This run uses the ASAP7 PDK with modified .lib files. The gates' delay, capacitance and power values were changed, so the results differ from those of the original ASAP7. The other PDK files (.lef, .gds, wire RC) are unchanged.

## src/rtl/lsu_unit.sv

```systemverilog
// Load/store unit: turns decoder load/store requests into word-wide req/ack memory
// transactions. Word-crossing accesses are split in two, and load data is returned extended.
module lsu_unit #(
   parameter int ALLOW_MISALIGNED = 1,
   parameter int MAX_WAIT         = 16
) (
   input  logic        i_clk,
   input  logic        i_reset,
   input  logic        i_req,
   input  logic        i_memWrEnable,
   input  logic [4:0]  i_mask,
   input  logic [31:0] i_addr,
   input  logic [31:0] i_wdata,
   output logic        o_stall,
   output logic        o_done,
   output logic [31:0] o_rdata,
   output logic        o_err,
   output logic        o_memReq,
   output logic        o_memWe,
   output logic [31:0] o_memAddr,
   output logic [3:0]  o_memBe,
   output logic [31:0] o_memWdata,
   input  logic        i_memAck,
   input  logic [31:0] i_memRdata
);

   typedef enum logic [1:0] {IDLE, ACC0, ACC1, DONE} lsuState;

   lsuState     state;
   logic [1:0]  offReg;
   logic [7:0]  be8Reg;
   logic [63:0] wd64Reg;
   logic [4:0]  maskReg;
   logic        weReg;
   logic [31:0] rdLo;
   logic [7:0]  waitCnt;

   logic        accept;
   logic [7:0]  be8Next;
   logic [63:0] wd64Next;
   logic        splitNext;
   logic        splitReg;
   logic        timeoutHit;

   assign accept     = i_req && (i_mask[3:0] != 4'b0000);
   assign be8Next    = {4'b0000, i_mask[3:0]} << i_addr[1:0];
   assign wd64Next   = {32'b0, i_wdata} << {i_addr[1:0], 3'b000};
   assign splitNext  = (be8Next[7:4] != 4'b0000);
   assign splitReg   = (be8Reg[7:4] != 4'b0000);
   assign timeoutHit = (waitCnt == 8'(MAX_WAIT - 1));

   assign o_stall = accept && (state != DONE);

   // Shift the (hi,lo) word pair down to the access offset, then size-mask and extend.
   function automatic logic [31:0] extendLoad(input logic [63:0] pair, input logic [1:0] off,
                                              input logic [4:0] mask);
      logic [31:0] sh;
      sh = 32'(pair >> {off, 3'b000});
      case (mask[3:0])
         4'b0001: extendLoad = mask[4] ? {24'b0, sh[7:0]}  : {{24{sh[7]}}, sh[7:0]};
         4'b0011: extendLoad = mask[4] ? {16'b0, sh[15:0]} : {{16{sh[15]}}, sh[15:0]};
         default: extendLoad = sh;
      endcase
   endfunction

   // Single FSM; all memory-side and writeback outputs are registered here.
   always_ff @(posedge i_clk or negedge i_reset) begin
      if (!i_reset) begin
         state      <= IDLE;
         offReg     <= 2'b00;
         be8Reg     <= 8'h00;
         wd64Reg    <= 64'h0;
         maskReg    <= 5'b0;
         weReg      <= 1'b0;
         rdLo       <= 32'h0;
         waitCnt    <= 8'h00;
         o_done     <= 1'b0;
         o_rdata    <= 32'h0;
         o_err      <= 1'b0;
         o_memReq   <= 1'b0;
         o_memWe    <= 1'b0;
         o_memAddr  <= 32'h0;
         o_memBe    <= 4'h0;
         o_memWdata <= 32'h0;
      end else begin
         case (state)
            IDLE: begin
               if (accept) begin
                  offReg  <= i_addr[1:0];
                  be8Reg  <= be8Next;
                  wd64Reg <= wd64Next;
                  maskReg <= i_mask;
                  weReg   <= i_memWrEnable;
                  if (splitNext && (ALLOW_MISALIGNED == 0)) begin
                     state   <= DONE;
                     o_done  <= 1'b1;
                     o_err   <= 1'b1;
                     o_rdata <= 32'h0;
                  end else begin
                     state      <= ACC0;
                     o_memReq   <= 1'b1;
                     o_memWe    <= i_memWrEnable;
                     o_memAddr  <= {i_addr[31:2], 2'b00};
                     o_memBe    <= be8Next[3:0];
                     o_memWdata <= wd64Next[31:0];
                     waitCnt    <= 8'h00;
                  end
               end
            end
            ACC0: begin
               if (i_memAck) begin
                  rdLo <= i_memRdata;
                  if (splitReg) begin
                     state      <= ACC1;
                     o_memAddr  <= o_memAddr + 32'd4;
                     o_memBe    <= be8Reg[7:4];
                     o_memWdata <= wd64Reg[63:32];
                     waitCnt    <= 8'h00;
                  end else begin
                     state    <= DONE;
                     o_memReq <= 1'b0;
                     o_memWe  <= 1'b0;
                     o_done   <= 1'b1;
                     o_err    <= 1'b0;
                     o_rdata  <= weReg ? 32'h0 : extendLoad({32'h0, i_memRdata}, offReg, maskReg);
                  end
               end else if (timeoutHit) begin
                  state    <= DONE;
                  o_memReq <= 1'b0;
                  o_memWe  <= 1'b0;
                  o_done   <= 1'b1;
                  o_err    <= 1'b1;
                  o_rdata  <= 32'h0;
               end else begin
                  waitCnt <= waitCnt + 8'd1;
               end
            end
            ACC1: begin
               if (i_memAck) begin
                  state    <= DONE;
                  o_memReq <= 1'b0;
                  o_memWe  <= 1'b0;
                  o_done   <= 1'b1;
                  o_err    <= 1'b0;
                  o_rdata  <= weReg ? 32'h0 : extendLoad({i_memRdata, rdLo}, offReg, maskReg);
               end else if (timeoutHit) begin
                  state    <= DONE;
                  o_memReq <= 1'b0;
                  o_memWe  <= 1'b0;
                  o_done   <= 1'b1;
                  o_err    <= 1'b1;
                  o_rdata  <= 32'h0;
               end else begin
                  waitCnt <= waitCnt + 8'd1;
               end
            end
            DONE: begin
               o_done <= 1'b0;
               state  <= IDLE;
            end
            default: state <= IDLE;
         endcase
      end
   end

endmodule
```

## config.mk

```make
export PLATFORM = asap7
export DESIGN_NAME = lsu_unit
export DESIGN_NICKNAME = d
export VERILOG_FILES = /design/src/rtl/lsu_unit.sv
export SDC_FILE = /design/constraint.sdc
export NUM_CORES = 1
export LEC_CHECK = 0
export BC_NLDM_LIB_FILES = /design/modified/asap7sc7p5t_AO_RVT_FF_nldm_211120.lib /design/modified/asap7sc7p5t_INVBUF_RVT_FF_nldm_220122.lib /design/modified/asap7sc7p5t_OA_RVT_FF_nldm_211120.lib /design/modified/asap7sc7p5t_SIMPLE_RVT_FF_nldm_211120.lib /design/modified/asap7sc7p5t_SEQ_RVT_FF_nldm_220123.lib
export BUFFER_PORTS_ARGS = -buffer_cell BUFx2_ASAP7_75t_R
export CAP_MARGIN = 20
export CORE_UTILIZATION = 62
export CORNER = BC
export DETAILED_ROUTE_END_ITERATION = 8
export GPL_TIMING_DRIVEN = 0
export PLACE_DENSITY = 0.88
export SYNTH_ARGS = -nofsm -noshare
export SYNTH_HDL_FRONTEND = slang
export SYNTH_SLANG_ARGS = --single-unit
```

## constraint.sdc

```tcl
# times in ps, capacitances in fF
create_clock -name i_clk -period 501 [get_ports i_clk]
set_clock_uncertainty 15 [all_clocks]
set_input_delay 100.2 -clock i_clk [delete_from_list [all_inputs] [get_ports i_clk]]
set_output_delay 100.2 -clock i_clk [all_outputs]
set_load 0.5 [all_outputs]
```

## asap7_excerpts/config.mk

```make
# Excerpt of asap7/config.mk
# A value set with ?= is a default, which the design's own settings replace.
export DONT_USE_CELLS          = *x1p*_ASAP7* *xp*_ASAP7*
export DONT_USE_CELLS          += SDF* ICG*
export IO_PLACER_H             ?= M4
export IO_PLACER_V             ?= M5
export PLACE_DENSITY ?= 0.60
export MIN_ROUTING_LAYER       ?= M2
export MIN_CLK_ROUTING_LAYER   ?= M4
export MAX_ROUTING_LAYER       ?= M7
```

## asap7_excerpts/tech.lef

```lef
# Excerpt of asap7/lef/asap7_tech_1x_201209.lef
LAYER M2
  TYPE ROUTING ;
  DIRECTION HORIZONTAL ;
  WIDTH 0.018 ;
  PITCH 0.045 0.036 ;
END M2
LAYER M3
  TYPE ROUTING ;
  DIRECTION VERTICAL ;
  PITCH 0.036 ;
  WIDTH 0.018 ;
END M3
LAYER M4
  TYPE ROUTING ;
  DIRECTION HORIZONTAL ;
  PITCH 0.048 ;
  WIDTH 0.024 ;
END M4
LAYER M5
  TYPE ROUTING ;
  DIRECTION VERTICAL ;
  PITCH 0.048 ;
  WIDTH 0.024 ;
END M5
LAYER M6
  TYPE ROUTING ;
  DIRECTION HORIZONTAL ;
  PITCH 0.064 ;
  WIDTH 0.032 ;
END M6
LAYER M7
  TYPE ROUTING ;
  DIRECTION VERTICAL ;
  PITCH 0.064 ;
  WIDTH 0.032 ;
  TYPE ROUTING ;
  DIRECTION VERTICAL ;
END M7
# Excerpt of asap7/lef/asap7sc7p5t_28_R_1x_220121a.lef
SITE asap7sc7p5t
  CLASS CORE ;
  SIZE 0.054 BY 0.270 ;
END asap7sc7p5t
```

## asap7_excerpts/setRC.tcl

```tcl
# Excerpt of asap7/setRC.tcl
# Resistance in kohm and capacitance in fF, per um of wire. Final timing uses extracted values instead.
set_layer_rc -layer M2 -resistance 4.62311E-02 -capacitance 1.84542E-01
set_layer_rc -layer M3 -resistance 3.63251E-02 -capacitance 1.53955E-01
set_layer_rc -layer M4 -resistance 2.03083E-02 -capacitance 1.89434E-01
set_layer_rc -layer M5 -resistance 1.93005E-02 -capacitance 1.71593E-01
set_layer_rc -layer M6 -resistance 1.18619E-02 -capacitance 1.76146E-01
set_layer_rc -layer M7 -resistance 1.25311E-02 -capacitance 1.47030E-01
set_wire_rc -signal -resistance 3.23151E-02 -capacitance 1.73323E-01
set_wire_rc -clock -resistance 5.13971E-02 -capacitance 1.44549E-01
```

## asap7_excerpts/modified/cells.lib

```liberty
/* Modified .lib (not the original ASAP7 values) */
/* Excerpt of the modified library that the flow read. Cells: for some kinds of gate, the type with
   the most total area after synthesis (run 1). Some cells of the worst setup path after layout (run
   1) are included. Some of that path's arcs have their delay table, with only the index points near
   the path's slews and loads. The other tables are samples, cut to their first index points. All
   files have the units and conditions of the first. Everything else is left out. */
/* /design/modified/asap7sc7p5t_AO_RVT_FF_nldm_211120.lib (modified) */
library (asap7sc7p5t_AO_RVT_FF_nldm_211120) {
  delay_model : table_lookup;
  capacitive_load_unit (1,ff);
  leakage_power_unit : "1pW";
  time_unit : "1ps";
  voltage_unit : "1V";
  nom_voltage : 0.77;
  lu_table_template (delay_template_7x7_x1) {
    variable_1 : input_net_transition;
    variable_2 : total_output_net_capacitance;
  }
  power_lut_template (power_template_7x7_x1) {
    variable_1 : input_transition_time;
    variable_2 : total_output_net_capacitance;
  }
  cell (AO21x1_ASAP7_75t_R) {
    area : 0.08748;
    leakage_power () {
      value : 42.6479;
    }
    pin (Y) {
      direction : output;
      function : "(A1 * A2) + (B)";
      timing () {
        related_pin : "A1";
        timing_sense : positive_unate;
        timing_type : combinational;
        cell_rise (delay_template_7x7_x1) {
          index_1 ("5, 10");
          index_2 ("0.72, 1.44, 2.88");
          values ( \
            "15.0127, 17.7822, 22.7429", \
            "16.0817, 18.8557, 23.8098" \
          );
        }
      }
      internal_power () {
        related_pin : "B";
        when : "(!A1 * !A2)";
        rise_power (power_template_7x7_x1) {
          index_1 ("5, 10, 20");
          index_2 ("0.72, 1.44");
          values ( \
            "0.105879, 0.11086", \
            "0.100795, 0.104893", \
            "0.097818, 0.101533" \
          );
        }
      }
    }
    pin (A1) {
      direction : input;
      capacitance : 0.589008;
    }
    pin (A2) {
      direction : input;
      capacitance : 0.602464;
    }
    pin (B) {
      direction : input;
      capacitance : 0.60274;
    }
  }
}
/* /design/modified/asap7sc7p5t_INVBUF_RVT_FF_nldm_220122.lib (modified) */
library (asap7sc7p5t_INVBUF_RVT_FF_nldm_211120) {
  lu_table_template (delay_template_7x7_x1) {
    variable_1 : input_net_transition;
    variable_2 : total_output_net_capacitance;
  }
  cell (BUFx2_ASAP7_75t_R) {
    area : 0.0729;
    leakage_power () {
      value : 30.4425;
    }
    pin (Y) {
      direction : output;
      function : "A";
      timing () {
        related_pin : "A";
        timing_sense : positive_unate;
        timing_type : combinational;
        cell_rise (delay_template_7x7_x1) {
          index_1 ("5, 10, 20");
          index_2 ("1.44, 2.88, 5.76, 11.52");
          values ( \
            "18.4795, 21.81, 27.7155, 38.8899", \
            "20.7, 24.0219, 29.9311, 41.1035", \
            "24.6351, 27.9363, 33.8305, 45.0013" \
          );
        }
      }
    }
    pin (A) {
      direction : input;
      capacitance : 0.421241;
    }
  }
  cell (BUFx4f_ASAP7_75t_R) {
    area : 0.11664;
    pin (Y) {
      direction : output;
      function : "A";
      timing () {
        related_pin : "A";
        timing_sense : positive_unate;
        timing_type : combinational;
        cell_rise (delay_template_7x7_x1) {
          index_1 ("10, 20, 40");
          index_2 ("2.88, 5.76");
          values ( \
            "19.9812, 23.2862", \
            "23.7794, 27.0936", \
            "28.855, 32.2775" \
          );
        }
      }
    }
    pin (A) {
      direction : input;
      capacitance : 0.795663;
    }
  }
  cell (INVx1_ASAP7_75t_R) {
    area : 0.04374;
    leakage_power () {
      value : 13.3726;
    }
    pin (Y) {
      direction : output;
      function : "!A";
      timing () {
        related_pin : "A";
        timing_sense : negative_unate;
        timing_type : combinational;
        cell_rise (delay_template_7x7_x1) {
          index_1 ("5, 10");
          index_2 ("0.72, 1.44");
          values ( \
            "6.74396, 9.30826", \
            "8.66312, 11.4919" \
          );
        }
      }
    }
    pin (A) {
      direction : input;
      capacitance : 0.594833;
    }
  }
}
/* /design/modified/asap7sc7p5t_OA_RVT_FF_nldm_211120.lib (modified) */
library (asap7sc7p5t_OA_RVT_FF_nldm_211120) {
  lu_table_template (delay_template_7x7_x1) {
    variable_1 : input_net_transition;
    variable_2 : total_output_net_capacitance;
  }
  cell (OA21x2_ASAP7_75t_R) {
    area : 0.10206;
    leakage_power () {
      value : 72.2197;
    }
    pin (Y) {
      direction : output;
      function : "(A1 * B) + (A2 * B)";
      timing () {
        related_pin : "A1";
        timing_sense : positive_unate;
        timing_type : combinational;
        cell_rise (delay_template_7x7_x1) {
          index_1 ("5, 10, 20");
          index_2 ("1.44, 2.88, 5.76");
          values ( \
            "22.4077, 26.0333, 32.2435", \
            "24.5015, 28.1279, 34.3333", \
            "28.5159, 32.1049, 38.2977" \
          );
        }
      }
    }
    pin (A1) {
      direction : input;
      capacitance : 0.500869;
    }
    pin (A2) {
      direction : input;
      capacitance : 0.525277;
    }
    pin (B) {
      direction : input;
      capacitance : 0.51542;
    }
  }
}
/* /design/modified/asap7sc7p5t_SIMPLE_RVT_FF_nldm_211120.lib (modified) */
library (asap7sc7p5t_SIMPLE_RVT_FF_nldm_250407) {
  lu_table_template (delay_template_7x7) {
    variable_1 : input_net_transition;
    variable_2 : total_output_net_capacitance;
  }
  power_lut_template (power_template_7x7) {
    variable_1 : input_transition_time;
    variable_2 : total_output_net_capacitance;
  }
  cell (AND2x2_ASAP7_75t_R) {
    area : 0.08748;
    cell_leakage_power : 31.0724;
    leakage_power () {
      value : 31.0724;
    }
    pin (Y) {
      direction : output;
      function : "(A * B)";
      timing () {
        related_pin : "A";
        timing_sense : positive_unate;
        timing_type : combinational;
        cell_rise (delay_template_7x7) {
          index_1 ("5, 10");
          index_2 ("1.44, 2.88, 5.76");
          values ( \
            "18.0316, 21.1191, 26.4451", \
            "19.2351, 22.3197, 27.6387" \
          );
        }
      }
      internal_power () {
        related_pin : "B";
        rise_power (power_template_7x7) {
          index_1 ("5, 10");
          index_2 ("1.44, 2.88");
          values ( \
            "0.45043, 0.465471", \
            "0.443619, 0.456766" \
          );
        }
      }
    }
    pin (A) {
      direction : input;
      capacitance : 0.51463;
    }
    pin (B) {
      direction : input;
      capacitance : 0.52508;
    }
  }
  cell (NAND2x1_ASAP7_75t_R) {
    area : 0.08748;
    cell_leakage_power : 28.4789;
    leakage_power () {
      value : 28.4789;
    }
    pin (Y) {
      direction : output;
      function : "(!A) + (!B)";
      timing () {
        related_pin : "A";
        timing_sense : negative_unate;
        timing_type : combinational;
        cell_rise (delay_template_7x7) {
          index_1 ("5, 10");
          index_2 ("0.72, 1.44");
          values ( \
            "11.4773, 14.4407", \
            "13.9031, 16.8841" \
          );
        }
      }
    }
    pin (A) {
      direction : input;
      capacitance : 1.02503;
    }
    pin (B) {
      direction : input;
      capacitance : 1.02652;
    }
  }
  cell (NOR2x1_ASAP7_75t_R) {
    area : 0.08748;
    cell_leakage_power : 23.3952;
    leakage_power () {
      value : 23.3952;
    }
    pin (Y) {
      direction : output;
      function : "(!A * !B)";
      timing () {
        related_pin : "B";
        timing_sense : negative_unate;
        timing_type : combinational;
        cell_rise (delay_template_7x7) {
          index_1 ("20, 40, 80");
          index_2 ("0.72, 1.44, 2.88");
          values ( \
            "11.672, 15.2352, 20.9516", \
            "14.7039, 19.3354, 26.7995", \
            "18.6776, 24.7415, 34.5952" \
          );
        }
      }
    }
    pin (A) {
      direction : input;
      capacitance : 0.882446;
    }
    pin (B) {
      direction : input;
      capacitance : 0.894394;
    }
  }
  cell (OR3x1_ASAP7_75t_R) {
    area : 0.08748;
    cell_leakage_power : 29.1227;
    leakage_power () {
      value : 29.1227;
    }
    pin (Y) {
      direction : output;
      function : "(A) + (B) + (C)";
      timing () {
        related_pin : "A";
        timing_sense : positive_unate;
        timing_type : combinational;
        cell_rise (delay_template_7x7) {
          index_1 ("5, 10");
          index_2 ("0.72, 1.44, 2.88");
          values ( \
            "12.2822, 14.8413, 19.6379", \
            "14.0124, 16.5747, 21.3806" \
          );
        }
      }
    }
    pin (A) {
      direction : input;
      capacitance : 0.627547;
    }
    pin (B) {
      direction : input;
      capacitance : 0.58866;
    }
    pin (C) {
      direction : input;
      capacitance : 0.620417;
    }
  }
  cell (TIEHIx1_ASAP7_75t_R) {
    area : 0.04374;
    cell_leakage_power : 0.328641;
    leakage_power () {
      value : 0.328641;
    }
    pin (H) {
      direction : output;
      function : "1";
    }
  }
  cell (XNOR2x2_ASAP7_75t_R) {
    area : 0.16038;
    cell_leakage_power : 52.4841;
    leakage_power () {
      value : 52.4841;
    }
    pin (Y) {
      direction : output;
      function : "(A * B) + (!A * !B)";
      timing () {
        related_pin : "A";
        timing_sense : non_unate;
        timing_type : combinational;
        cell_rise (delay_template_7x7) {
          index_1 ("5, 10");
          index_2 ("1.44, 2.88, 5.76");
          values ( \
            "23.8456, 26.4531, 31.1345", \
            "25.1743, 27.788, 32.4647" \
          );
        }
      }
    }
    pin (A) {
      direction : input;
      capacitance : 1.08224;
    }
    pin (B) {
      direction : input;
      capacitance : 1.01434;
    }
  }
}
/* /design/modified/asap7sc7p5t_SEQ_RVT_FF_nldm_220123.lib (modified) */
library (asap7sc7p5t_SEQ_RVT_FF_nldm_220123) {
  lu_table_template (delay_template_7x7) {
    variable_1 : input_net_transition;
    variable_2 : total_output_net_capacitance;
  }
  power_lut_template (passive_power_template_7x1) {
    variable_1 : input_transition_time;
  }
  cell (DFFASRHQNx1_ASAP7_75t_R) {
    area : 0.37908;
    leakage_power () {
      value : 68.6416;
    }
    pin (QN) {
      direction : output;
      function : "IQN";
      timing () {
        related_pin : "CLK";
        timing_sense : non_unate;
        timing_type : rising_edge;
        cell_rise (delay_template_7x7) {
          index_1 ("5, 10, 20");
          index_2 ("0.72, 1.44, 2.88");
          values ( \
            "54.3075, 59.4994, 68.0689", \
            "56.5347, 61.7415, 70.3151", \
            "60.5152, 65.7225, 74.2954" \
          );
        }
      }
    }
    pin (CLK) {
      direction : input;
      capacitance : 0.357238;
      internal_power () {
        when : "(!D * !RESETN * !SETN * !QN)";
        rise_power (passive_power_template_7x1) {
          index_1 ("5, 10");
          values ( \
            "0.31443, 0.30988" \
          );
        }
      }
    }
    pin (D) {
      direction : input;
      capacitance : 0.442635;
    }
    pin (RESETN) {
      direction : input;
      capacitance : 0.570065;
    }
    pin (SETN) {
      direction : input;
      capacitance : 0.826767;
    }
    ff (IQN,IQNN) {
      clear : "!SETN";
      clocked_on : "CLK";
      next_state : "!D";
      preset : "!RESETN";
    }
  }
}
```

The following results are with the modified .lib, not the original.
==> Word-level counts from Yosys, hierarchy flattened <==
Cells that the tools add are included.
{ "word_totals": {"reg_bits": 226, "inputBits": 106, "out_inout_bits": 105, "elab_cells": 108} }
{ "classes": {"addsub": 2, "eq_ne": 13, "shifts": 4, "mux": 57, "reduce_logical": 16} }
{ "op_table": {"columns": ["operator", "n"], "rows": [
  ["$mux 32", 16],
  ["$pmux 32 s2", 5],
  ["$shl 32x5->64", 1],
  ["$shr 64x5->32", 1],
  ["$mux 8", 5],
  ["$add 32x3->32 const B", 1],
  ["$shr 32x5->32", 1],
  ["$pmux 8 s3", 1],
  ["$mux 1", 17],
  ["$mux 4", 3],
  ["$ne 2x2->1 const B", 5],
  ["$pmux 1 s3", 3],
  ["$add 8x1->8 const B", 1],
  ["$eq 8x4->1 const B", 1],
  ["$mux 2", 4],
  ["$pmux 2 s4", 1],
  ["$pmux 4 s2", 1],
  ["$reduce_and 2->1", 4],
  ["$reduce_and 4->1", 2],
  ["$reduce_bool 4->1", 2],
  ["$shl 4x2->8", 1],
  ["$ne 3x3->1 const B", 2],
  ["$reduce_bool 3->1", 2],
  ["$eq 2x2->1 const B", 2],
  ["8 further kinds", 10]
]} }

==> Depth between registers and ports, before layout <==
Gate-level depths: netlist (run 1).
{ "logic_depth": {"word_depth": 7, "ltp_mapped": 9, "ltp_nobuf": 6} }

==> Worst setup path after synthesis (run 1) <==
Ideal clock, no wire load.
{ "synth_path": {"kind": "reg2reg", "startpoint": "register o_memAddr[5]", "endpoint": "register o_memAddr[28]", "setup_ps": 21.4, "arrival_time_ps": 322.1, "t_required_ps": 464.6, "setup_slack_ps": 142.4, "path_stages_with_launch": 10, "path_buffers": 3, "period_less_slack_ps": 358.6, "cell_sequence": "DFFASRHQNx1 -> OR5x1 -> BUFx6f -> OR4x1 -> BUFx6f -> OR3x1 -> OR3x1 -> NAND3x1 -> OA211x2 -> BUFx6f"} }
{ "synth_via": {"elab_chain_cells": 4} }
{ "synth_lines": {"columns": ["element", "line", "rtl"], "rows": [
  ["from (decl)", "20", "output logic [31:0] o_memAddr,"],
  ["from (signal assigned)", "103", "o_memAddr <= {i_addr[31:2], 2'b00};"],
  ["from (signal assigned)", "115", "o_memAddr <= o_memAddr + 32'd4;"],
  ["$add 32x3->32", "115", null],
  ["$mux 32", "113", "if (splitReg) begin"],
  ["$mux 32", "111", "if (i_memAck) begin"],
  ["$pmux 32 s2", "86", "case (state)"]
]} }
No other way between the ends. The select of a mux whose other input is x is not followed.
A chain may end at the register's enable or synchronous reset.

==> Final worst setup path (run 1) <==
{ "layout_path": {"startpoint": "register state[1]", "endpoint": "output o_stall"} }
{ "layout_via": {"elab_chain_cells": 2} }
{ "layout_lines": {"columns": ["element", "line", "rtl"], "rows": [
  ["from (decl)", "29", "lsuState state;"],
  ["from (signal assigned)", "69", "state <= IDLE;"],
  ["from (signal assigned)", "95", "state <= DONE;"],
  ["from (signal assigned)", "100", "state <= ACC0;"],
  ["$ne 2x2->1", "52", "assign o_stall = accept && (state != DONE);"],
  ["$logic_and 1x1->1", "52", null],
  ["to (decl)", "14", "output logic o_stall,"]
]} }
No other way between the ends.

==> Cells and area after synthesis (run 1), for the excerpt's cell types <==
{ "synth_cell_usage": {"columns": ["cell_type", "n", "area_um2"], "rows": [
  ["DFFASRHQNx1", 179, 67.855],
  ["AO21x1", 201, 17.583],
  ["AND2x2", 86, 7.523],
  ["OA21x2", 72, 7.348],
  ["INVx1", 162, 7.086],
  ["BUFx2", 91, 6.634],
  ["OR3x1", 55, 4.811],
  ["NAND2x1", 52, 4.549],
  ["NOR2x1", 49, 4.287],
  ["XNOR2x2", 1, 0.160],
  ["BUFx4f", 1, 0.117],
  ["TIEHIx1", 1, 0.044],
  ["types not in the excerpt (30)", 305, 36.785],
  ["all cells", 1255, 164.783]
]} }

==> Worst setup path after layout (run 1), arc by arc <==
Extracted parasitics: loads include the wires, and delays are computed at the effective capacitance, not at the whole load.
{ "layout_launch": {"kind": "reg2out", "launch_clock_arrival_ps": 84.7} }
{ "layout_path_arcs": {"columns": ["cell_type", "pins", "edge_in_out", "wire_delay_in_ps", "input_transition_ps", "fanout", "output_load_fF", "arc_delay_ps", "out_arrival_ps"], "rows": [
  ["DFFASRHQNx1", "CLK -> QN", "rise -> rise", 0.0, 18.5, 1, 0.89, 61.1, 145.8],
  ["BUFx4f", "A -> Y", "rise -> rise", 0.1, 21.0, 6, 4.73, 25.9, 171.8],
  ["BUFx2", "A -> Y", "rise -> rise", 0.7, 15.9, 10, 9.77, 39.5, 212.0],
  ["NOR2x1", "A -> Y", "rise -> fall", 1.0, 47.8, 3, 3.04, 30.1, 243.2],
  ["NOR2x1", "B -> Y", "fall -> rise", 0.2, 35.3, 1, 0.72, 14.0, 257.3],
  ["BUFx2", "A -> Y", "rise -> rise", 0.1, 17.7, 1, 0.83, 22.3, 279.7]
]} }
{ "layout_capture": {"arrival_time_ps": 279.8, "t_required_ps": 385.8, "setup_slack_ps": 106.0} }

The following results are with the modified .lib, not the original.
==> results of run 1 <==
## where the power goes
group	internal [µW]	leakage, µW	total, µW	switching [µW]
combinational	840	0.0320	1810	970
sequential	827	0.00733	989	163
clock	157	0.00157	342	185
## cell type report
cell class	count	area, µm²
multi-input cells	806	81.7
flip-flops and latches	179	67.9
fillers	1354	66.0
repair buffers	207	15.6
tie cells	181	7.92
plain buffers	103	7.89
inverters	165	7.26
well taps	120	3.50
clock buffers	17	3.37
clock inverters	15	2.25
## per-stage QoR
step           std cells  area, µm²  hold WS [ps]
4_1_cts             1793        197          7.19
3_3_place_gp        1759        191          40.6
3_5_place_dp        1761        192          40.6
5_1_grt             1793        197          3.93
2_1_floorplan       1434        173          37.9
6_report            1793        197          4.04
## placed cells by master, fill, tap and decap left out, types with 10 or more instances in the layout
master,count
BUFx2,295
AO21x1,201
DFFASRHQNx1,179
TIEHIx1,179
INVx1,162
AND2x2,86
OA21x2,72
OR3x1,55
NAND2x1,52
NOR2x1,49
OR2x2,34
AO32x1,32
AND3x1,31
AO221x1,30
AOI21x1,23
OAI21x1,22
OA211x2,19
AO22x1,16
BUFx10,16
AND4x1,14
OR4x1,11
OA222x2,10
## critical path, cell delays in order (launching register included)
cell and delay, ps:
DFFASRHQNx1 61, BUFx4f 26, BUFx2 40, NOR2x1 30, NOR2x1 14, BUFx2 22
## flip-flops by register name, indices dropped and copies added (netlist names)
name        flops
o_memBe         4
offReg          2
o_err           1
state           2
rdLo           32
o_memWdata     32
weReg           1
be8Reg          3
waitCnt         8
o_memReq        1
o_memWe         1
wd64Reg        24
o_done          1
maskReg         5
o_rdata        32
o_memAddr      30
## cells by family after synthesis
group / Yosys count / share of synthesized area
compound gates: 461 / 0.307
simple gates: 343 / 0.187
buf+inv: 268 / 0.0919
flops: 179 / 0.412
xor+xnor: 2 / 0.00195
other cells: 2 / 0.000531
## path summary, 6_finish.rpt
kind	end
setup / recovery	o_stall
hold / removal	o_rdata[5]$_DFFE_PN0P_
setup reg to reg	o_memAddr[28]$_DFFE_PN0P_
hold reg to reg	o_done$_DFFE_PN0P_
max in group asynchronous	o_memWdata[31]$_DFFE_PN0P_
min in group i_clk	o_memAddr[5]$_DFFE_PN0P_
## per-layer routing
layer	part of all wire	wire, µm
M3	0.46	2030
M4	0.19	846
M5	0.041	181
M2	0.30	1320
M6	0.00068	3
M7	0	0
==> impl_summary.md, run 1 <==
Run status
The run finished with clean final reports.

Critical path
The path depth of the worst reg2reg path is 9. The worst register-to-register path begins at o_memAddr[5]$_DFFE_PN0P_. The maximum fanout along the worst path is 10. The required arrival time at the worst endpoint is 386 ps. The slack of the worst reg-to-reg path is 114 ps. The worst setup path category is flop to output pin.

The worst setup path is launched from a flop. The worst path arrival time is 280 ps. The kind of end point of the critical path is an output pin. The launch point of the worst path is state[1]$_DFFE_PN0P_.

Floorplanning
The number of rows in the core area is 60. The floorplan step defined a die boundary enclosing 335 µm². The starting density of the core is 0.626. The floorplan step defined a core boundary enclosing 263 µm². During I/O placement, the number of pins put on the boundary was 211. The chip width is 18.3 µm. From bottom edge to top edge, the die measures 18.3 µm.

Clock tree
The clock passes through at most 2 buffers. The clock latency on the worst-skew pair is 87 ps. After clock tree synthesis, the repair step resized 0 gates.

The number of sinks on the clock net is 179. Buffers inserted during clock tree synthesis total 17. The tree is rooted in a BUFx4.

Clock-pin slew was measured on the worst setup and hold paths at 19 ps. CTS built an H-tree with a depth of 4. After clock tree synthesis, the flow added hold-fix buffers numbering 0. Buffers added to address setup during post-CTS repair amount to 0. The clock tree from TritonCTS is built.

Finish
In the final layout, the share of cells above drive strength 1 is 0.352. For this run, the share of the core covered by cells in the final layout is 0.749. The layout-stage area growth over the synthesis result is 19.8%. The number of antenna diodes in the final layout is 0. The final layout net count is 1766.

Yosys
The yosys synthesis warning count is 1. After synthesis, the cell types taking the most area are DFFASRHQNx1 41%, AO21x1 11%, AND2x2 4.6%. The cell area after technology mapping is 165 µm².

In the post-synthesis netlist, the cell with the most instances is AO21x1. The fraction of registers with async set/reset is 1.00. Counting every instance in the synthesized netlist gives 1255. The mean cell area of the mapped netlist is 0.131 µm². Of the post-synthesis cell area, the dominant cell type holds 0.412. The share of the Yosys chip area taken by registers is 0.412.

The count of distinct cell types in the synthesized netlist is 42. The largest total area in the synthesized netlist belongs to DFFASRHQNx1. Among all flip-flop cells after synthesis, the most frequent one is DFFASRHQNx1. The register bit count reported by yosys is 179. After synthesis, the most frequently instantiated cells are 201 x AO21x1, 179 x DFFASRHQNx1, 162 x INVx1.

Drt
The final routed DRC violation total is 0. For this block, the routed nets add up to 4380 µm of wire. The initial DRC count is 442. After detailed routing, the average wire length per cell comes to 2.44 µm. The post-detailed-route via-to-cell ratio is 7.93. The number of optimization iterations in the first detailed-route pass is 4. The routed layout has 14200 vias. The number of nets with antenna violations after routing is 0.

Placed design
At the end of routability-driven placement, the weighted congestion stood at 0.629. The total of buffers placed on input and output ports is 205. The worst setup timing slack at the placement stage is 124 ps. The HPWL reported at the end of detailed placement is 3420 µm.

GRT
The first global-routing pass estimated 6750 µm of wire. For this run, global-route usage on M4 was measured as 0.0526. Summed over all layers, the global routing overflow is 0. The via count of the first global-routing pass was 12600.

The largest net degree at the start of global routing is 76. The global routing M2 resource utilization is 0.380. The M3 track demand over resource in global routing is 0.294.

The total global routing track utilization is 0.155. The most congested layer reported by global routing is M2.

Timing
The total count of hold-check failures in the final report came to 0. Derived from the worst setup path, the maximum achievable clock frequency is 2530 MHz. The final setup violation count is 0. The accumulated negative setup slack is 0 ps. For the pin with the worst max-slew slack, the measured transition is 104 ps. After layout, the worst setup slack is 106 ps. The headroom to the max-slew limit is 0.676. The total count of max-transition violations in the final report is 0. Setup repair after global routing left no endpoint under its margin.

The routed design could run at a clock period as short as 395 ps. The share of the cycle needed by the critical path after routing is 0.788.

Power and ir drop
Across the VDD grid, the largest voltage drop is 6300 µV. The final total power is 3140 µW. The leakage power summed over all cells is 0.0409 µW.

In this run the power density over the cells is 15900 nW/µm².

Min path
The type of the worst min-delay path is input pin to async pin.

Flow run
The max-capacitance violation count is 0.
No activity file was read; power rests on OpenSTA's default activity.
==> run 2: changes to the inputs <==
Settings changed: CORE_UTILIZATION 62 to 52, PLACE_DENSITY 0.88 to 0.79.
Clock period 501 ps to 340 ps, I/O delays scaled along.
The following results are with the modified .lib, not the original.
==> impl_summary.md, run 2 (same netlist as run 1, synthesis figures left out) <==
Drt
The final routed DRC violation total was 0 (unchanged). The initial DRC count came to 357 (-19%). The detailed-route via count came to 14700 (+3.6%). The final wirelength is 4650 µm (+6.2%).

The detail-routed net length per standard cell is 2.40 µm (-1.8%). The post-detailed-route via-to-cell ratio is 7.60 (-4.1%). The number of optimization iterations in the first detailed-route pass was 5 (+1).

The number of nets with antenna violations after routing is 0 (unchanged).

Clock tree
The clock tree from TritonCTS is built. The maximum clock path buffer count is 2 (unchanged). The clock latency on the worst-skew pair is 88 ps (+2 ps).

The root buffer cell chosen for the clock tree is BUFx4. The count of H-tree levels built during CTS was 4 (unchanged). The number of sinks on the clock net is 179 (unchanged).

The number of CTS-inserted buffers was 17 (unchanged). The clock transition at the registers of the reported paths was 20 ps (about the same).

Finish
The most common library cell in the layout ignoring fill and taps is BUFx2. The top cell types in the final layout, fill and taps aside, are 384 x BUFx2, 200 x AO21x1, 179 x DFFASRHQNx1, 179 x TIEHIx1, 162 x INVx1. Compared with the post-synthesis result, the final layout area differs by 26.3%. The core occupancy in the finished layout came to 0.668 (-0.0818).

The number of antenna cells inserted was 0 (unchanged). The layout filler cell count is 1653 (+22%). In the final layout, the registers with the most flip-flops are o_memWdata: 32 flops, o_rdata: 32 flops, rdLo: 32 flops. The final layout net count is 1902 (+7.7%). The layout cell share with drive strength beyond 1 was 0.403 (+0.0506).

Floorplanning
The chip width is 19.8 µm (+8.2%). The starting density of the core was 0.529 (-0.0973). The area of the placeable core is 312 µm² (+18%). The number of rows in the core area is 65 (+8.3%). The floorplan die area is 392 µm² (+17%). The die height is 19.8 µm (+8.2%). The total I/O pin count was 211 (unchanged).

GRT
The total congestion overflow after global routing is 0 (unchanged). The largest net degree at the start of global routing is 66 (-13%). The first-pass GRT wire length is 6980 µm (+3.5%). The total global routing track utilization is 0.142 (-0.0131). The via count of the first global-routing pass came to 12900 (+2.2%).

Run status
The flow ran to the end, and the final reports show no timing, DRC or antenna violations.

Flow run
The max-capacitance violation count is 0 (unchanged).

Critical path
The maximum fanout along the worst path is 10 (unchanged). The highest-delay cell along the critical path is DFFASRHQNx1. The number of buffer and inverter stages on the critical path is 4 (+1). In this design, the largest share of critical-path delay is due to buffers and inverters.

The required arrival time at the worst endpoint is 390 ps (+4 ps). The worst setup path category is flop to flop. Among the stages of the critical path, the cell type that occurs most often is BUFx2. The worst path arrival time is 384 ps (+105 ps).

Traced cell by cell, the critical path runs through INVx1 > BUFx6f > AND2x2 > BUFx2 > BUFx2 > OAI22x1 > AOI22x1. STA classifies the critical path startpoint as a flop. The delay of the slowest critical-path stage is 77 ps (+15 ps). The worst setup path is captured at a flop.

Timing
The worst setup margin is 5.46 ps (-101 ps). The measured slew at the worst slew-check pin was 143 ps (+39.7 ps). Setup repair after global routing could not meet its margin everywhere.

The total count of hold-check failures in the final report came to 0 (unchanged). The smallest clock period supported by the final layout is computed as 335 ps. The total count of max-transition violations in the final report came to 0 (unchanged). In the finished design, the share of the clock period the worst path needs comes to 0.984. The headroom to the max-slew limit is 0.552 (-0.124). The final setup violation count was 0 (unchanged).

Timing would allow up to 2990 MHz.

Power and ir drop
The leakage power summed over all cells is 0.0438 µW (+7.0%). The total power density per cell area came to 22800 nW/µm² (+43%). The worst voltage drop across the vdd grid is 6090 µV (-3.4%).

Placed design
The weighted congestion reported at the end of routability-driven placement is 0.635 (+0.94%). The HPWL reported at the end of detailed placement is 3520 µm (+2.9%). The worst setup timing slack at the placement stage came to -31.2 ps (-155 ps). The total of buffers placed on input and output ports came to 205 (unchanged).

Min path
The type of the worst min-delay path is input pin to flop.
## run 2: cell types whose count changed in the layout (fill, tap and decap cells not counted), moves of 2 or more
cell	change
BUFx2	+89
BUFx3	+39
BUFx4f	+5
CKINVDCx5p33	-4
BUFx6f	+2
INVx3	+2
INVx4	-2
INVx5	+2
## run 2: through the flow
stage	total power, µW	setup TNS, ps	hold slack (ps)	cells	instance area [µm²]
after floorplan	3510	-14.1	28.2	1434	173
after CTS	4650	0	0.0755	1909	206
final	4740	0	3.49	1938	208
after detailed placement	4090	-1202	40.6	1771	192
after global routing	4890	-9.13	-0.362	1938	208
after global placement	4060	-1133	40.4	1769	191
## run 2: layout make-up
type	count	area, µm²	area share
plain buffers	99	8.25	0.0396
clock buffers	18	3.54	0.0170
clock inverters	13	1.43	0.00686
inverters	165	7.26	0.0349
multi-input cells	806	81.8	0.393
flip-flops and latches	179	67.9	0.326
well taps	130	3.79	0.0182
tie cells	181	7.92	0.0380
repair buffers	347	26.3	0.126
## run 2: per-layer routing
metal | wire [µm] | up-vias | track usage
M3 | 2160 | 1512 | 0.274
M7 | 0 | - | 0
M2 | 1530 | 7751 | 0.347
M4 | 783 | 208 | 0.0403
M1 | - | 5266 | -
M6 | 0 | 0 | 0
M5 | 184 | 0 | 0.0385
## run 2: path summary, 6_finish.rpt
| kind | start | to | slack [ps] | cells after the start |
|---|---|---|---|---|
| max reg2reg | state[0]$_DFFE_PN0P_ | o_memAddr[24]$_DFFE_PN0P_ | 5 | 7 |
| min reg2reg | o_done$_DFFE_PN0P_ | o_done$_DFFE_PN0P_ | 41 | 1 |
| max in group asynchronous | i_reset | o_rdata[16]$_DFFE_PN0P_ | 142 | 5 |
| min in group asynchronous | i_reset | o_memWdata[28]$_DFFE_PN0P_ | 13 | 3 |
| min | i_addr[20] | o_memAddr[20]$_DFFE_PN0P_ | 3 | 4 |
| max | state[0]$_DFFE_PN0P_ | o_memAddr[24]$_DFFE_PN0P_ | 5 | 7 |
## run 2: worst min-delay path, stage by stage
cell and delay [ps]:
BUFx2 15, BUFx2 19, OAI22x1 13, AOI22x1 9
## run 2: what timing repair did
item                                   4_1_cts  5_1_grt
setup buffers                               14       17
endpoints found under the hold margin      132       16
pin swaps                                    2        8
gates resized for setup                     22       17
setup endpoints to repair                   92       79
hold buffers                                93       16
## run 2: report_power, final
| part | leakage (µW) | total, µW | internal [µW] | switching, µW |
|---|---|---|---|---|
| combinational | 0.0349 | 2800 | 1320 | 1470 |
| clock | 0.00156 | 498 | 237 | 261 |
| sequential | 0.00733 | 1440 | 1220 | 225 |
| total | 0.0438 | 4740 | 2780 | 1960 |
==> run 3: changes to the inputs <==
Settings changed: PLACE_DENSITY 0.79 to unset, PLACE_DENSITY_LB_ADDON set to 0.25.
The following results are with the modified .lib, not the original.
==> impl_summary.md, run 3 (same netlist as run 1, synthesis figures left out) <==
Critical path
The setup path with the least slack is of type flop to flop. The slack of the worst reg-to-reg path came to 5 ps (about the same). Traced cell by cell, the critical path runs through BUFx3 > BUFx3 > BUFx3 > BUFx4f > NAND2x1 > OA21x2 > AO21x1 > AO21x1 > AO32x1.

The kind of end point of the critical path is a flop. The required arrival time at the worst endpoint is 390 ps (about the same). The number of buffer and inverter stages on the critical path came to 4 (unchanged). The delay of the slowest critical-path stage is 58 ps (-18 ps). The cell repeated most along the worst path is BUFx3. The worst path arrival time was 385 ps (about the same).

The maximum fanout along the worst path is 10 (unchanged). The highest-delay cell along the critical path is DFFASRHQNx1. The startpoint kind of the worst setup timing path is a flop. The cell family contributing the most delay on the critical path is buffers and inverters.

Floorplanning
The starting density of the core came to 0.529 (unchanged). The die height is 19.8 µm (unchanged). The total I/O pin count was 211 (unchanged).

The area of the placeable core is 312 µm² (unchanged). The number of rows in the core area is 65 (unchanged). The floorplan die area came to 392 µm² (unchanged). The chip width is 19.8 µm (unchanged).

Timing
The total count of hold-check failures in the final report is 0 (unchanged). The worst setup margin is 4.67 ps (-0.791 ps). The measured slew at the worst slew-check pin is 121 ps (-22.3 ps).

The final setup violation count came to 0 (unchanged). The total count of max-transition violations in the final report came to 0 (unchanged). The headroom to the max-slew limit was 0.622 (+0.0698).

The shortest clock period the worst path allows after layout is 335 ps (+0.791 ps). The timing-limited maximum frequency is 2980 MHz (-0.24%). The share of the cycle needed by the critical path after routing is 0.986 (+0.00233).

Clock tree
The count of H-tree levels built during CTS came to 4 (unchanged). The root buffer cell chosen for the clock tree is BUFx4. The maximum clock path buffer count is 2 (unchanged).

TritonCTS built the clock tree. The clock latency on the worst-skew pair is 88 ps (about the same). The number of sinks on the clock net came to 179 (unchanged). The number of CTS-inserted buffers is 17 (unchanged). The clock transition at the registers of the reported paths is 19 ps (about the same).

Drt
The number of optimization iterations in the first detailed-route pass is 4 (-1). The number of nets with antenna violations after routing is 0 (unchanged). The post-detailed-route via-to-cell ratio is 7.65 (+0.66%). The final routed DRC violation total is 0 (unchanged). The final wirelength was 4670 µm (+0.37%). The detailed-route via count was 14700 (-0.12%). The detail-routed net length per standard cell was 2.43 µm (+1.1%).

The initial DRC count is 408 (+14%).

Min path
The worst hold path belongs to the class input pin to flop.

GRT
The largest net degree at the start of global routing is 67 (+1.5%). The first-pass GRT wire length was 6980 µm (about the same). The total global routing track utilization came to 0.142 (-0.000329). The total congestion overflow after global routing is 0 (unchanged).

The via count of the first global-routing pass is 12900 (-0.031%).

Finish
The most common library cell in the layout ignoring fill and taps is BUFx2. The final design instance area without fill is 207 µm² (-0.58%). The core occupancy in the finished layout is 0.664 (-0.00388). The layout cell share with drive strength beyond 1 is 0.398 (-0.00444).

The layout filler cell count is 1748 (+5.7%). In the final layout, the registers with the most flip-flops are o_memWdata: 32 flops, o_rdata: 32 flops, rdLo: 32 flops. The final instance count without filler cells is 1923 (-0.77%). In the layout the commonest cells are 374 x BUFx2, 200 x AO21x1, 179 x DFFASRHQNx1, 179 x TIEHIx1, 162 x INVx1.

The number of antenna cells inserted is 0 (unchanged). The final layout net count is 1888 (-0.74%). The layout-stage area growth over the synthesis result is 25.6%.

Placed design
The weighted congestion reported at the end of routability-driven placement came to 0.622 (-2.1%). The worst setup timing slack at the placement stage is -30.1 ps (+1.02 ps). The HPWL reported at the end of detailed placement was 3510 µm (-0.40%). The cell area after placement is 192 µm² (unchanged). The total of buffers placed on input and output ports is 205 (unchanged). The cell count after placement came to 1771 (unchanged).

Power and ir drop
The total power density per cell area was 22800 nW/µm² (+0.16%). The final total power is 4720 µW (-0.42%). The leakage power summed over all cells came to 0.0436 µW (-0.39%). The worst voltage drop across the vdd grid is 6780 µV (+11%).

Flow run
The max-capacitance violation count is 0 (unchanged).

Run status
The flow ran to the end, and the final reports show no timing, DRC or antenna violations.
-- run 3: path summary, 6_finish.rpt --
check                                       from                   endpoint  cells after the start
setup / recovery           offReg[0]$_DFFE_PN0P_    o_rdata[18]$_DFFE_PN0P_                      9
hold / removal                        i_addr[18]  o_memAddr[18]$_DFFE_PN0P_                      4
setup reg to reg           offReg[0]$_DFFE_PN0P_    o_rdata[18]$_DFFE_PN0P_                      9
hold reg to reg               o_done$_DFFE_PN0P_         o_done$_DFFE_PN0P_                      1
max in group asynchronous                i_reset     o_rdata[4]$_DFFE_PN0P_                      4
min in group asynchronous                i_reset  o_memWdata[8]$_DFFE_PN0P_                      3
-- run 3: layout make-up --
class / instances / area, µm² / area share
Clock inverter: 10 / 0.802 / 0.00387
Buffer: 100 / 8.53 / 0.0412
Multi-Input combinational cell: 806 / 82.0 / 0.396
Tie cell: 181 / 7.92 / 0.0383
Sequential cell: 179 / 67.9 / 0.328
Tap cell: 130 / 3.79 / 0.0183
Clock buffer: 20 / 3.79 / 0.0183
Timing Repair Buffer: 332 / 25.1 / 0.121
Inverter: 165 / 7.26 / 0.0351
-- run 3: worst reg2reg max path: stages, from the launching register on --
cell	delay, ps
DFFASRHQNx1	58
BUFx3	30
BUFx3	31
BUFx3	33
BUFx4f	32
NAND2x1	23
OA21x2	29
AO21x1	21
AO21x1	18
AO32x1	22
-- run 3: what timing repair did --
| item | in CTS | in global routing |
|---|---|---|
| pin swaps | 2 | 1 |
| setup buffers | 14 | 8 |
| gates resized for setup | 19 | 27 |
| hold buffers | 73 | 30 |
| endpoints found under the hold margin | 116 | 30 |
| endpoints found under the setup margin | 90 | 89 |
-- run 3: per-stage QoR --
stage,hold WS (ps),TNS (ps)
after floorplan,28.2,-14.1
after global placement,40.2,-1090
after detailed placement,40.7,-1141
after CTS,0.154,0
after global routing,-0.417,-4.88
final,1.40,0
-- run 3: per-layer routing --
layer | routed length, µm | global-route usage
M2 | 1560 | 0.351
M4 | 799 | 0.0442
M5 | 161 | 0.0365
M7 | 0 | 0
M6 | 0 | 0
M3 | 2150 | 0.268
-- run 3: power breakdown --
group	switching, µW	total, µW	internal [µW]	leakage [µW]
Combinational	1470	2780	1310	0.0348
Sequential	227	1450	1220	0.00733
Clock	246	487	241	0.00148
